File: src/rtl/serial_subtractor.sv
// ---------------------------------------------------------------------------
// serial_subtractor
//
// Bit-serial unsigned subtractor. An accepted start captures both operands;
// the block then resolves one bit per clock, LSB first, through a single
// full-subtractor cell. After WIDTH cycles it publishes the difference
// (a - b mod 2^WIDTH) and the final borrow (a < b) and pulses done for
// one cycle.
//
// Timing: start accepted at edge k -> RUN on edges k+1 .. k+WIDTH ->
// DONE (done = 1) for the cycle after edge k+WIDTH -> IDLE.
//
// Ports
//   clk_in    in   1      rising-edge clock
//   rst_in    in   1      asynchronous, active-high reset
//   start_in  in   1      begin a subtraction (sampled in IDLE only)
//   a_in      in   WIDTH  minuend, unsigned
//   b_in      in   WIDTH  subtrahend, unsigned
//   busy      out  1      high from the accepted start through DONE
//   done      out  1      one-cycle pulse: diff/borrow just updated
//   diff      out  WIDTH  registered difference, held until next DONE
//   borrow    out  1      registered final borrow, held until next DONE
// ---------------------------------------------------------------------------
module serial_subtractor #(
    parameter int WIDTH = 8
) (
    input  logic             clk_in,
    input  logic             rst_in,
    input  logic             start_in,
    input  logic [WIDTH-1:0] a_in,
    input  logic [WIDTH-1:0] b_in,
    output logic             busy,
    output logic             done,
    output logic [WIDTH-1:0] diff,
    output logic             borrow
);

    // Counter must represent WIDTH itself, so size it for WIDTH+1 values.
    localparam int CNT_W = $clog2(WIDTH + 1);

    typedef enum logic [1:0] {
        S_IDLE,
        S_RUN,
        S_DONE
    } state_t;

    state_t             r_state;
    logic [WIDTH-1:0]   r_a;        // minuend shift register
    logic [WIDTH-1:0]   r_b;        // subtrahend shift register
    logic [WIDTH-1:0]   r_part;     // partial difference, fills from MSB
    logic               r_br;       // running borrow between bit slices
    logic [CNT_W-1:0]   r_cnt;      // bits processed so far
    logic [WIDTH-1:0]   r_diff;
    logic               r_borrow;
    logic               r_busy;
    logic               r_done;

    logic               w_d;
    logic               w_br_next;
    logic               w_last;
    logic [WIDTH-1:0]   w_part_next;

    // Full-subtractor slice on the current LSBs.
    assign w_d         = r_a[0] ^ r_b[0] ^ r_br;
    assign w_br_next   = (~r_a[0] & r_b[0]) | (~(r_a[0] ^ r_b[0]) & r_br);
    assign w_last      = (r_cnt == CNT_W'(WIDTH - 1));
    // New bit enters at the MSB; after WIDTH shifts bit 0 sits at index 0.
    assign w_part_next = {w_d, r_part[WIDTH-1:1]};

    // NOTE: every register here uses non-blocking assignment so all state
    // updates see the pre-edge values, regardless of statement order.
    always_ff @(posedge clk_in or posedge rst_in) begin
        if (rst_in) begin
            // NOTE: the datapath registers are reset too, not just control,
            // so the result outputs read 0 immediately on reset.
            r_state  <= S_IDLE;
            r_a      <= '0;
            r_b      <= '0;
            r_part   <= '0;
            r_br     <= 1'b0;
            r_cnt    <= '0;
            r_diff   <= '0;
            r_borrow <= 1'b0;
            r_busy   <= 1'b0;
            r_done   <= 1'b0;
        end else begin
            case (r_state)
                S_IDLE: begin
                    r_done <= 1'b0;
                    if (start_in) begin
                        r_a     <= a_in;
                        r_b     <= b_in;
                        r_part  <= '0;
                        r_br    <= 1'b0;
                        r_cnt   <= '0;
                        r_busy  <= 1'b1;
                        r_state <= S_RUN;
                    end
                end

                S_RUN: begin
                    r_a    <= r_a >> 1;
                    r_b    <= r_b >> 1;
                    r_part <= w_part_next;
                    r_br   <= w_br_next;
                    r_cnt  <= r_cnt + CNT_W'(1);
                    if (w_last) begin
                        // Publish the completed result together with done.
                        r_diff   <= w_part_next;
                        r_borrow <= w_br_next;
                        r_done   <= 1'b1;
                        r_state  <= S_DONE;
                    end
                end

                S_DONE: begin
                    r_done  <= 1'b0;
                    r_busy  <= 1'b0;
                    r_state <= S_IDLE;
                end

                default: begin
                    r_done  <= 1'b0;
                    r_busy  <= 1'b0;
                    r_state <= S_IDLE;
                end
            endcase
        end
    end

    assign busy   = r_busy;
    assign done   = r_done;
    assign diff   = r_diff;
    assign borrow = r_borrow;

endmodule

File: config.mk
export PLATFORM = ihp-sg13g2
export DESIGN_NAME = serial_subtractor
export DESIGN_NICKNAME = d
export VERILOG_FILES = /design/src/rtl/serial_subtractor.sv
export SDC_FILE = /design/constraint.sdc
export NUM_CORES = 1
export LEC_CHECK = 0
export BUFFER_PORTS_ARGS = -buffer_cell sg13g2_buf_2
export CAP_MARGIN = 20
export CORE_UTILIZATION = 38
export DETAILED_ROUTE_END_ITERATION = 7
export PLACE_DENSITY = 0.55
export SLEW_MARGIN = 20
export SYNTH_ARGS = -nofsm -noshare
export SYNTH_HDL_FRONTEND = slang
export SYNTH_SLANG_ARGS = --single-unit
export TNS_END_PERCENT = 5
File: constraint.sdc
create_clock -name clk_in -period 1.4 [get_ports clk_in]
set_clock_uncertainty 0.05 [all_clocks]
set_input_delay 0.21 -clock clk_in [delete_from_list [all_inputs] [get_ports clk_in]]
set_output_delay 0.21 -clock clk_in [all_outputs]
set_load 0.01 [all_outputs]
==> impl_metrics.env, run 1 <==
export IMPL_status="completed"
export IMPL_place_gp_congestion=0.471
export IMPL_core_rowCount=24
export IMPL_routed_top_layer="Metal4"
export IMPL_ys_ff_latch=41
export IMPL_drtIter0Drc=56
export IMPL_insertedDiodeCount=0
export IMPL_hold_buffers=0
export IMPL_h_tree_depth=3
export IMPL_cts_path_max_buffers=2
export IMPL_overflow=0
export IMPL_timing_final_ws_setup_ns=0.282
export IMPL_hp_start="a_in[7]"
export IMPL_slew_headroom_pct=88.2
export IMPL_worstHoldPathType="in2reg"
export IMPL_cap_violations=0
export IMPL_grt_pass1_vias=1314
export IMPL_critPathMaxStageDelay_ns=0.22
export IMPL_whs_path_depth=4
export IMPL_ys_warn_count=1
export IMPL_clk_pin_slew_ns=0.04
export IMPL_clockRootBuffer="buf_4"
export IMPL_r2r_end="diff[6]"
export IMPL_num_vias=1165
export IMPL_gr_usage_all_layers_pct=4.85
export IMPL_period_share_pct=79.8
export IMPL_wire_per_inst_um=25.9
export IMPL_r2r_cells=4
export IMPL_worstPathArrival_ns=1.18
export IMPL_avgSynthCellArea_um2=23.1
export IMPL_grt_pass1_wl_um=8380
export IMPL_die_x_um=129
export IMPL_tightest_slew_ns=0.297
export IMPL_ys_flop_type="dfrbpq_1"
export IMPL_cts_inserted_buffers=9
export IMPL_routed_wl_metal3_um=2230
export IMPL_synth_nets=165
export IMPL_die_area_mm2=0.0167
export IMPL_port_buffers=29
export IMPL_initial_core_util_pct=39.7
export IMPL_grt_start_max_net_pins=9
export IMPL_critPathSlowestCell="dfrbpq_1"
export IMPL_path_cells="nand2b_2 > nor3_2 > buf_1 > mux2_1"
export IMPL_avgViaCountPerCell=5.74
export IMPL_ir_drop_uv=7250
export IMPL_cp_max_fo=7
export IMPL_finalSetupTns_ns=0
export IMPL_cts_resized=0
export IMPL_dp_slack_ns=0.296
export IMPL_yosysSeqAreaShare_pct=59.6
export IMPL_reg2reg_from="r_state[1]"
export IMPL_slew_viol_final=0
export IMPL_holdPathEnd="r_a[7]"
export IMPL_die_y_um=129
export IMPL_design_core_area_mm2=0.00849
export IMPL_yosys_area_top_type_share_pct=59.6
export IMPL_fin_nets=217
export IMPL_clock_sinks=41
export IMPL_worstSkewPairLatency_ns=0.23
export IMPL_rsz0062_at_grt="no"
export IMPL_wl_metal4_um=18
export IMPL_syn_instance_count=146
export IMPL_critPathKind="reg2reg"
export IMPL_drv_fanout=0
export IMPL_syn_area_mm2=0.00337
export IMPL_required_ns=1.47
export IMPL_finalHoldViolCount=0
export IMPL_power_density_mw_per_mm2=1070
export IMPL_cts_setup_buffers=0
export IMPL_wl_metal2_um=3020
export IMPL_drive_above_1_share_pct=22.2
export IMPL_end_kind="flop"
export IMPL_place_hpwl_um=3930
export IMPL_area_delta_synth_final_pct=14.8
export IMPL_fmax_ghz=0.895
export IMPL_p_leak_nw=308
export IMPL_n_tap_cell=0
export IMPL_ant_nets=0
export IMPL_r2r_slack_ns=0.28
export IMPL_setup_violations=0
export IMPL_io_pins=30
export IMPL_drc=0
export IMPL_drt_wl_total_um=5260
export IMPL_firstDrtPassIters=4
export IMPL_synth_area_top_cells="dfrbpq_1, mux2_1, a21o_1"
export IMPL_antenna_found_initial=0
export IMPL_synth_largest_area_cell="dfrbpq_1"
export IMPL_startpoint_type="flop"
export IMPL_period_minus_slack_ns=1.12
export IMPL_cts_tree="done"
export IMPL_ys_types=23
-- worst max-delay path by stage --
stage	start	cells past startpoint	to
finish	r_state[1]	4	diff[6]
global route	r_cnt[1]	4	diff[0]
CTS	r_state[1]	4	diff[6]
detailed placement	r_state[1]	4	diff[1]
global placement	r_cnt[0]	4	diff[1]
floorplan	rst_in	1	borrow
-- registers in the layout, summed over array words and instances, names as in the netlist --
signal	cells
diff	8
r_a	8
r_b	8
r_part	7
r_cnt	4
r_state	2
borrow	1
busy	1
done	1
r_br	1
-- kinds of logic after synthesis --
| logic type | synth area share [%] |
|---|---|
| buffers and inverters | 4.04 |
| xor gates and xnor gates | 0.862 |
| DFF | 59.6 |
| and+or+nand+nor | 7.32 |
| AOI/OAI and AO/OA | 7.16 |
| muxes | 21.0 |
-- per-layer routing --
layer   up-vias  global-route usage [%]
Metal1      643                       -
Metal2      516                    12.7
Metal3        6                    7.34
Metal4        0                       0
Metal5        -                       0
-- critical path, delay by kind of cell (launching register included) --
family        cells  cell delay [ns]
flops             1             0.22
simple gates      2             0.31
mux               1             0.21
buf+inv           1             0.21
-- where the power goes --
group,internal [mW],switching (mW)
logic,0.691,0.436
registers,2.28,0.203
clock network,0.251,0.276
-- area by class of cell --
cell class | count | area (µm²)
Timing Repair Buffer | 47 | 415
Fill cell | 509 | 4620
Clock inverter | 7 | 38.1
Sequential cell | 41 | 2010
Inverter | 9 | 49.0
Multi-Input combinational cell | 90 | 1220
Clock buffer | 9 | 131
-- through the flow --
| stage | power, mW | instances | util, % | hold WS [ns] | area (µm²) |
|---|---|---|---|---|---|
| CTS | 4.18 | 203 | 45.5 | 0.147 | 3870 |
| global placement | 3.61 | 187 | 43.5 | 0.231 | 3700 |
| floorplan | 3.35 | 146 | - | 0.229 | 3370 |
| finish | 4.13 | 203 | 45.5 | 0.154 | 3870 |
| global route | 4.37 | 203 | 45.5 | 0.149 | 3870 |
| detailed placement | 3.64 | 187 | 43.5 | 0.242 | 3700 |
-- synthesized netlist by cell type (2+ instances only) --
cell type,instances
a21o_1,9
a21oi_1,4
and2_1,6
buf_2,2
buf_8,2
dfrbpq_1,41
inv_1,9
mux2_1,39
nand2b_1,2
nand3_1,2
nor2_1,3
nor2b_1,3
nor3_1,3
o21ai_1,10
or2_1,2
xnor2_1,2
-- cells in the final DEF, fill, tap and decap left out --
cell type   n
nand2b_1    2
nor3_1      3
dfrbpq_1   41
o21ai_1    10
nand2_1     1
nand2_2     1
nand3b_1    1
nand2b_2    1
inv_1      16
buf_1      14
a21o_1      9
nor3_2      1
buf_8       1
buf_4       9
a21oi_1     4
xnor2_1     2
or2_1       2
buf_2      32
and2_1      6
nand3_1     2
nor2_1      3
nor2b_1     3
mux2_1     39
Power figures use the tool's default switching activity.
==> inputs of run 2 (changes only) <==
==> constraint.sdc (replaced) <==
create_clock -name clk_in -period 1.1 [get_ports clk_in]
set_clock_uncertainty 0.05 [all_clocks]
set_input_delay 0.165 -clock clk_in [delete_from_list [all_inputs] [get_ports clk_in]]
set_output_delay 0.165 -clock clk_in [all_outputs]
set_load 0.01 [all_outputs]
==> impl_metrics.env, run 2 (same netlist as run 1, synthesis figures left out) <==
export IMPL_clock_sinks=41
export IMPL_clockRootBuffer="buf_4"
export IMPL_num_vias=1185
export IMPL_fin_hold_ws_ns=0.110
export IMPL_power_frac_clock_pct=12.4
export IMPL_required_ns=1.16
export IMPL_design_core_area_mm2=0.00849
export IMPL_ir_drop_uv=12100
export IMPL_cp_max_fo=7
export IMPL_internal_power_mw=4.16
export IMPL_io_pins=30
export IMPL_worstHoldPathType="in2reg"
export IMPL_p_leak_nw=306
export IMPL_slew_viol_final=0
export IMPL_power_density_mw_per_mm2=1360
export IMPL_firstDrtPassIters=4
export IMPL_place_hpwl_um=4110
export IMPL_finalHoldViolCount=0
export IMPL_hp_start="b_in[7]"
export IMPL_power_mw=5.34
export IMPL_cts_inserted_buffers=9
export IMPL_grt_pass1_wl_um=8680
export IMPL_placed_area_mm2=0.00376
export IMPL_worstSkewPairLatency_ns=0.22
export IMPL_core_rowCount=24
export IMPL_p_sw_mw=1.18
export IMPL_rsz0062_at_grt="yes"
export IMPL_period_share_pct=92.8
export IMPL_fin_area_mm2=0.00393
export IMPL_port_buffers=29
export IMPL_nFillCells=505
export IMPL_startpoint_type="flop"
export IMPL_initial_core_util_pct=39.7
export IMPL_status="completed"
export IMPL_slew_headroom_pct=90.4
export IMPL_drc=0
export IMPL_power_frac_seq_pct=59.1
export IMPL_final_common_cell="dfrbpq_1"
export IMPL_cap_violations=0
export IMPL_avgViaCountPerCell=5.81
export IMPL_die_x_um=129
export IMPL_die_area_mm2=0.0167
export IMPL_path_cells="nand2b_2 > nor3_2 > buf_1 > mux2_1"
export IMPL_critPathSlowestCell="dfrbpq_1"
export IMPL_finalSetupTns_ns=0
export IMPL_ant_nets=0
export IMPL_end_kind="flop"
export IMPL_power_frac_comb_pct=28.5
export IMPL_area_delta_synth_final_pct=16.6
export IMPL_fin_nets=218
export IMPL_reg2reg_from="r_state[0]"
export IMPL_grt_pass1_vias=1371
export IMPL_cts_tree="done"
export IMPL_grt_start_max_net_pins=9
export IMPL_critPathMaxStageDelay_ns=0.25
export IMPL_wire_per_inst_um=26.7
export IMPL_wl_metal4_um=59
export IMPL_stdcell_count=204
export IMPL_switching_share_pct=22.1
export IMPL_critPathKind="reg2reg"
export IMPL_drv_fanout=0
export IMPL_n_tap_cell=0
export IMPL_overflow=0
export IMPL_drive_above_1_share_pct=24.5
export IMPL_clk_pin_slew_ns=0.04
export IMPL_drtIter0Drc=59
export IMPL_gr_usage_all_layers_pct=4.87
export IMPL_h_tree_depth=3
export IMPL_setup_violations=0
export IMPL_fmax_ghz=0.979
export IMPL_place_gp_congestion=0.475
export IMPL_antenna_found_initial=0
export IMPL_cts_path_max_buffers=2
export IMPL_dp_cells=188
export IMPL_drt_wl_total_um=5440
export IMPL_routed_wl_metal3_um=2470
export IMPL_crit_family="simple AND/OR/NAND/NOR gates"
export IMPL_tightest_slew_ns=0.240
export IMPL_wl_metal2_um=2910
export IMPL_cp_buffers_inverters=1
export IMPL_worstPathArrival_ns=1.08
export IMPL_layout_common_cells="dfrbpq_1, mux2_1, buf_2"
export IMPL_startpoint="r_state[0]"
export IMPL_die_y_um=129
export IMPL_insertedDiodeCount=0
export IMPL_period_minus_slack_ns=1.02
==> run 2: metrics by stage <==
stage / util [%] / setup slack [ns]
6_report: 46.3 / 0.0787
2_1_floorplan: - / 0.157
3_3_place_gp: 44.3 / 0.129
4_1_cts: 46.2 / 0.0489
5_1_grt: 46.3 / -0.00658
3_5_place_dp: 44.3 / 0.0781
==> run 2: final cells by class <==
type	instances	area (µm²)	share of cell area, %
Clock inverter	7	38.1	0.970
Inverter	9	50.8	1.29
Sequential cell	41	2010	51.1
Timing Repair Buffer	48	475	12.1
Clock buffer	9	131	3.33
Multi-Input combinational cell	90	1220	31.2
==> run 2: path summary, 6_finish.rpt <==
kind	end	slack, ns	cells past startpoint
setup / recovery	borrow	0.08	4
hold reg to reg	busy	0.26	2
max in group asynchronous	r_b[2]	0.51	3
hold / removal	r_b[7]	0.11	4
min in group asynchronous	r_b[7]	0.17	2
setup reg to reg	borrow	0.08	4
==> run 2: worst reg2reg max path: cells and delay by family, from the launching register on <==
family	cells	stage delay [ns]
AND/OR/NAND/NOR	2	0.31
flip-flops	1	0.25
multiplexers	1	0.16
buffers and inverters	1	0.14
==> run 2: layer usage <==
| layer | global-route usage (%) | vias to the layer above | part of all wire [%] |
|---|---|---|---|
| Metal1 | - | 650 | - |
| Metal2 | 11.7 | 523 | 53 |
| Metal3 | 8.20 | 10 | 45 |
| Metal4 | 0 | 2 | 1.1 |
| Metal5 | 0 | - | 0.055 |
==> run 2: power groups by stage <==
stage | logic [mW] | clock network, mW | registers (mW)
detailed placement | 1.54 | 0 | 3.19
floorplan | 1.12 | 0 | 3.15
finish | 1.52 | 0.661 | 3.16
CTS | 1.56 | 0.695 | 3.17
global route | 1.67 | 0.747 | 3.22
global placement | 1.49 | 0 | 3.17
==> run 2: repair_timing <==
| item | in CTS | in global routing |
|---|---|---|
| hold buffers | 0 | 0 |
| endpoints found under the setup margin | 0 | 2 |
| gates resized for setup | 0 | 1 |
| setup buffers | 0 | 0 |
==> inputs of run 3 (changes only) <==
--- a/config.mk
+++ b/config.mk
@@ -5,10 +5,12 @@
 export SDC_FILE = /design/constraint.sdc
 export NUM_CORES = 1
 export LEC_CHECK = 0
+export ABC_CLOCK_PERIOD_IN_PS = 1100
 export BUFFER_PORTS_ARGS = -buffer_cell sg13g2_buf_2
 export CAP_MARGIN = 20
 export CORE_UTILIZATION = 38
 export DETAILED_ROUTE_END_ITERATION = 7
+export MAX_ROUTING_LAYER = Metal4
 export PLACE_DENSITY = 0.55
 export SLEW_MARGIN = 20
 export SYNTH_ARGS = -nofsm -noshare
==> impl_metrics.env, run 3 (same netlist as run 1, synthesis figures left out) <==
export IMPL_h_tree_depth=3
export IMPL_period_minus_slack_ns=1.02
export IMPL_worstPathArrival_ns=1.05
export IMPL_antenna_found_initial=0
export IMPL_design_core_area_mm2=0.00849
export IMPL_cts_resized=0
export IMPL_cts_tree="done"
export IMPL_fmax_ghz=0.980
export IMPL_grt_pass1_wl_um=8710
export IMPL_initial_core_util_pct=39.7
export IMPL_cts_inserted_buffers=9
export IMPL_io_pins=30
export IMPL_insertedDiodeCount=0
export IMPL_die_x_um=129
export IMPL_hold_buffers=0
export IMPL_n_tap_cell=0
export IMPL_slew_viol_final=0
export IMPL_dp_cells=188
export IMPL_setup_violations=0
export IMPL_gr_usage_all_layers_pct=6.79
export IMPL_cts_setup_buffers=0
export IMPL_fin_nets=218
export IMPL_place_hpwl_um=4110
export IMPL_nFillCells=505
export IMPL_drtIter0Drc=55
export IMPL_worstHoldPathType="in2reg"
export IMPL_tightest_slew_ns=0.240
export IMPL_drc=0
export IMPL_final_common_cell="dfrbpq_1"
export IMPL_layout_common_cells="dfrbpq_1, mux2_1, buf_2"
export IMPL_avgViaCountPerCell=5.75
export IMPL_grt_pass1_vias=1375
export IMPL_die_y_um=129
export IMPL_overflow=0
export IMPL_port_buffers=29
export IMPL_fin_area_mm2=0.00393
export IMPL_p_leak_nw=306
export IMPL_ir_drop_uv=12200
export IMPL_end_kind="flop"
export IMPL_placed_area_mm2=0.00376
export IMPL_clockRootBuffer="buf_4"
export IMPL_startpoint_type="flop"
export IMPL_required_ns=1.13
export IMPL_firstDrtPassIters=4
export IMPL_power_density_mw_per_mm2=1360
export IMPL_cap_violations=0
export IMPL_finalHoldViolCount=0
export IMPL_clk_pin_slew_ns=0.05
export IMPL_area_delta_synth_final_pct=16.6
export IMPL_grt_start_max_net_pins=9
export IMPL_clock_sinks=41
export IMPL_num_vias=1174
export IMPL_drv_fanout=0
export IMPL_drt_wl_total_um=5460
export IMPL_core_rowCount=24
export IMPL_ant_nets=0
export IMPL_wire_per_inst_um=26.8
export IMPL_drive_above_1_share_pct=25.0
export IMPL_critPathKind="reg2reg"
export IMPL_die_area_mm2=0.0167
export IMPL_cts_path_max_buffers=2
export IMPL_rsz0062_at_grt="no"
export IMPL_stdcell_count=204
export IMPL_slew_headroom_pct=90.4
export IMPL_power_mw=5.35
export IMPL_finalSetupTns_ns=0
export IMPL_status="completed"
export IMPL_cp_max_fo=7
export IMPL_period_share_pct=92.8
export IMPL_worstSkewPairLatency_ns=0.22
export IMPL_place_gp_congestion=0.591
==> run 3: cell count changes in the layout (fill, tap and decap cells not counted) <==
| cell | delta |
|---|---|
| buf_1 | -1 |
| buf_2 | +1 |
==> run 3: area by class of cell <==
type / instances / area, µm² / area share [%]
Sequential cell: 41 / 2010 / 51.1
Multi-Input combinational cell: 90 / 1220 / 31.2
Timing Repair Buffer: 48 / 477 / 12.1
Clock buffer: 9 / 131 / 3.32
Inverter: 9 / 50.8 / 1.29
Clock inverter: 7 / 38.1 / 0.970
==> run 3: layer usage <==
layer	GRT usage (%)	up-vias	routed length, µm
Metal5	-	-	0
Metal4	0	0	0
Metal3	8.18	0	2480
Metal2	11.7	526	2990
Metal1	-	648	-
==> run 3: worst max-delay path: stages (launching register included) <==
cell	delay, ns
dfrbpq_1	0.20
buf_1	0.11
buf_1	0.15
or2_1	0.13
mux2_1	0.12
o21ai_1	0.12
==> run 3: power breakdown <==
part	switching, mW	internal [mW]
Combinational	0.586	0.942
Clock	0.346	0.320
Sequential	0.260	2.90
==> run 3: per-stage QoR <==
stage	hold slack [ns]	setup WS, ns	utilization, %
finish	0.108	0.0796	46.3
global route	0.0992	0.00734	46.3
CTS	0.0981	0.0489	46.2
detailed placement	0.233	0.0781	44.3
global placement	0.231	0.129	44.3
floorplan	0.229	0.157	-
==> run 3: final timing paths <==
| check | from | to | slack, ns | cells past startpoint |
|---|---|---|---|---|
| max | r_state[1] | r_cnt[2] | 0.08 | 5 |
| min | b_in[7] | r_b[7] | 0.11 | 4 |
| max reg2reg | r_state[1] | r_cnt[2] | 0.08 | 5 |
| min reg2reg | busy | busy | 0.26 | 2 |
| max in group asynchronous | rst_in | r_b[2] | 0.52 | 3 |
| min in group asynchronous | rst_in | r_b[7] | 0.17 | 2 |
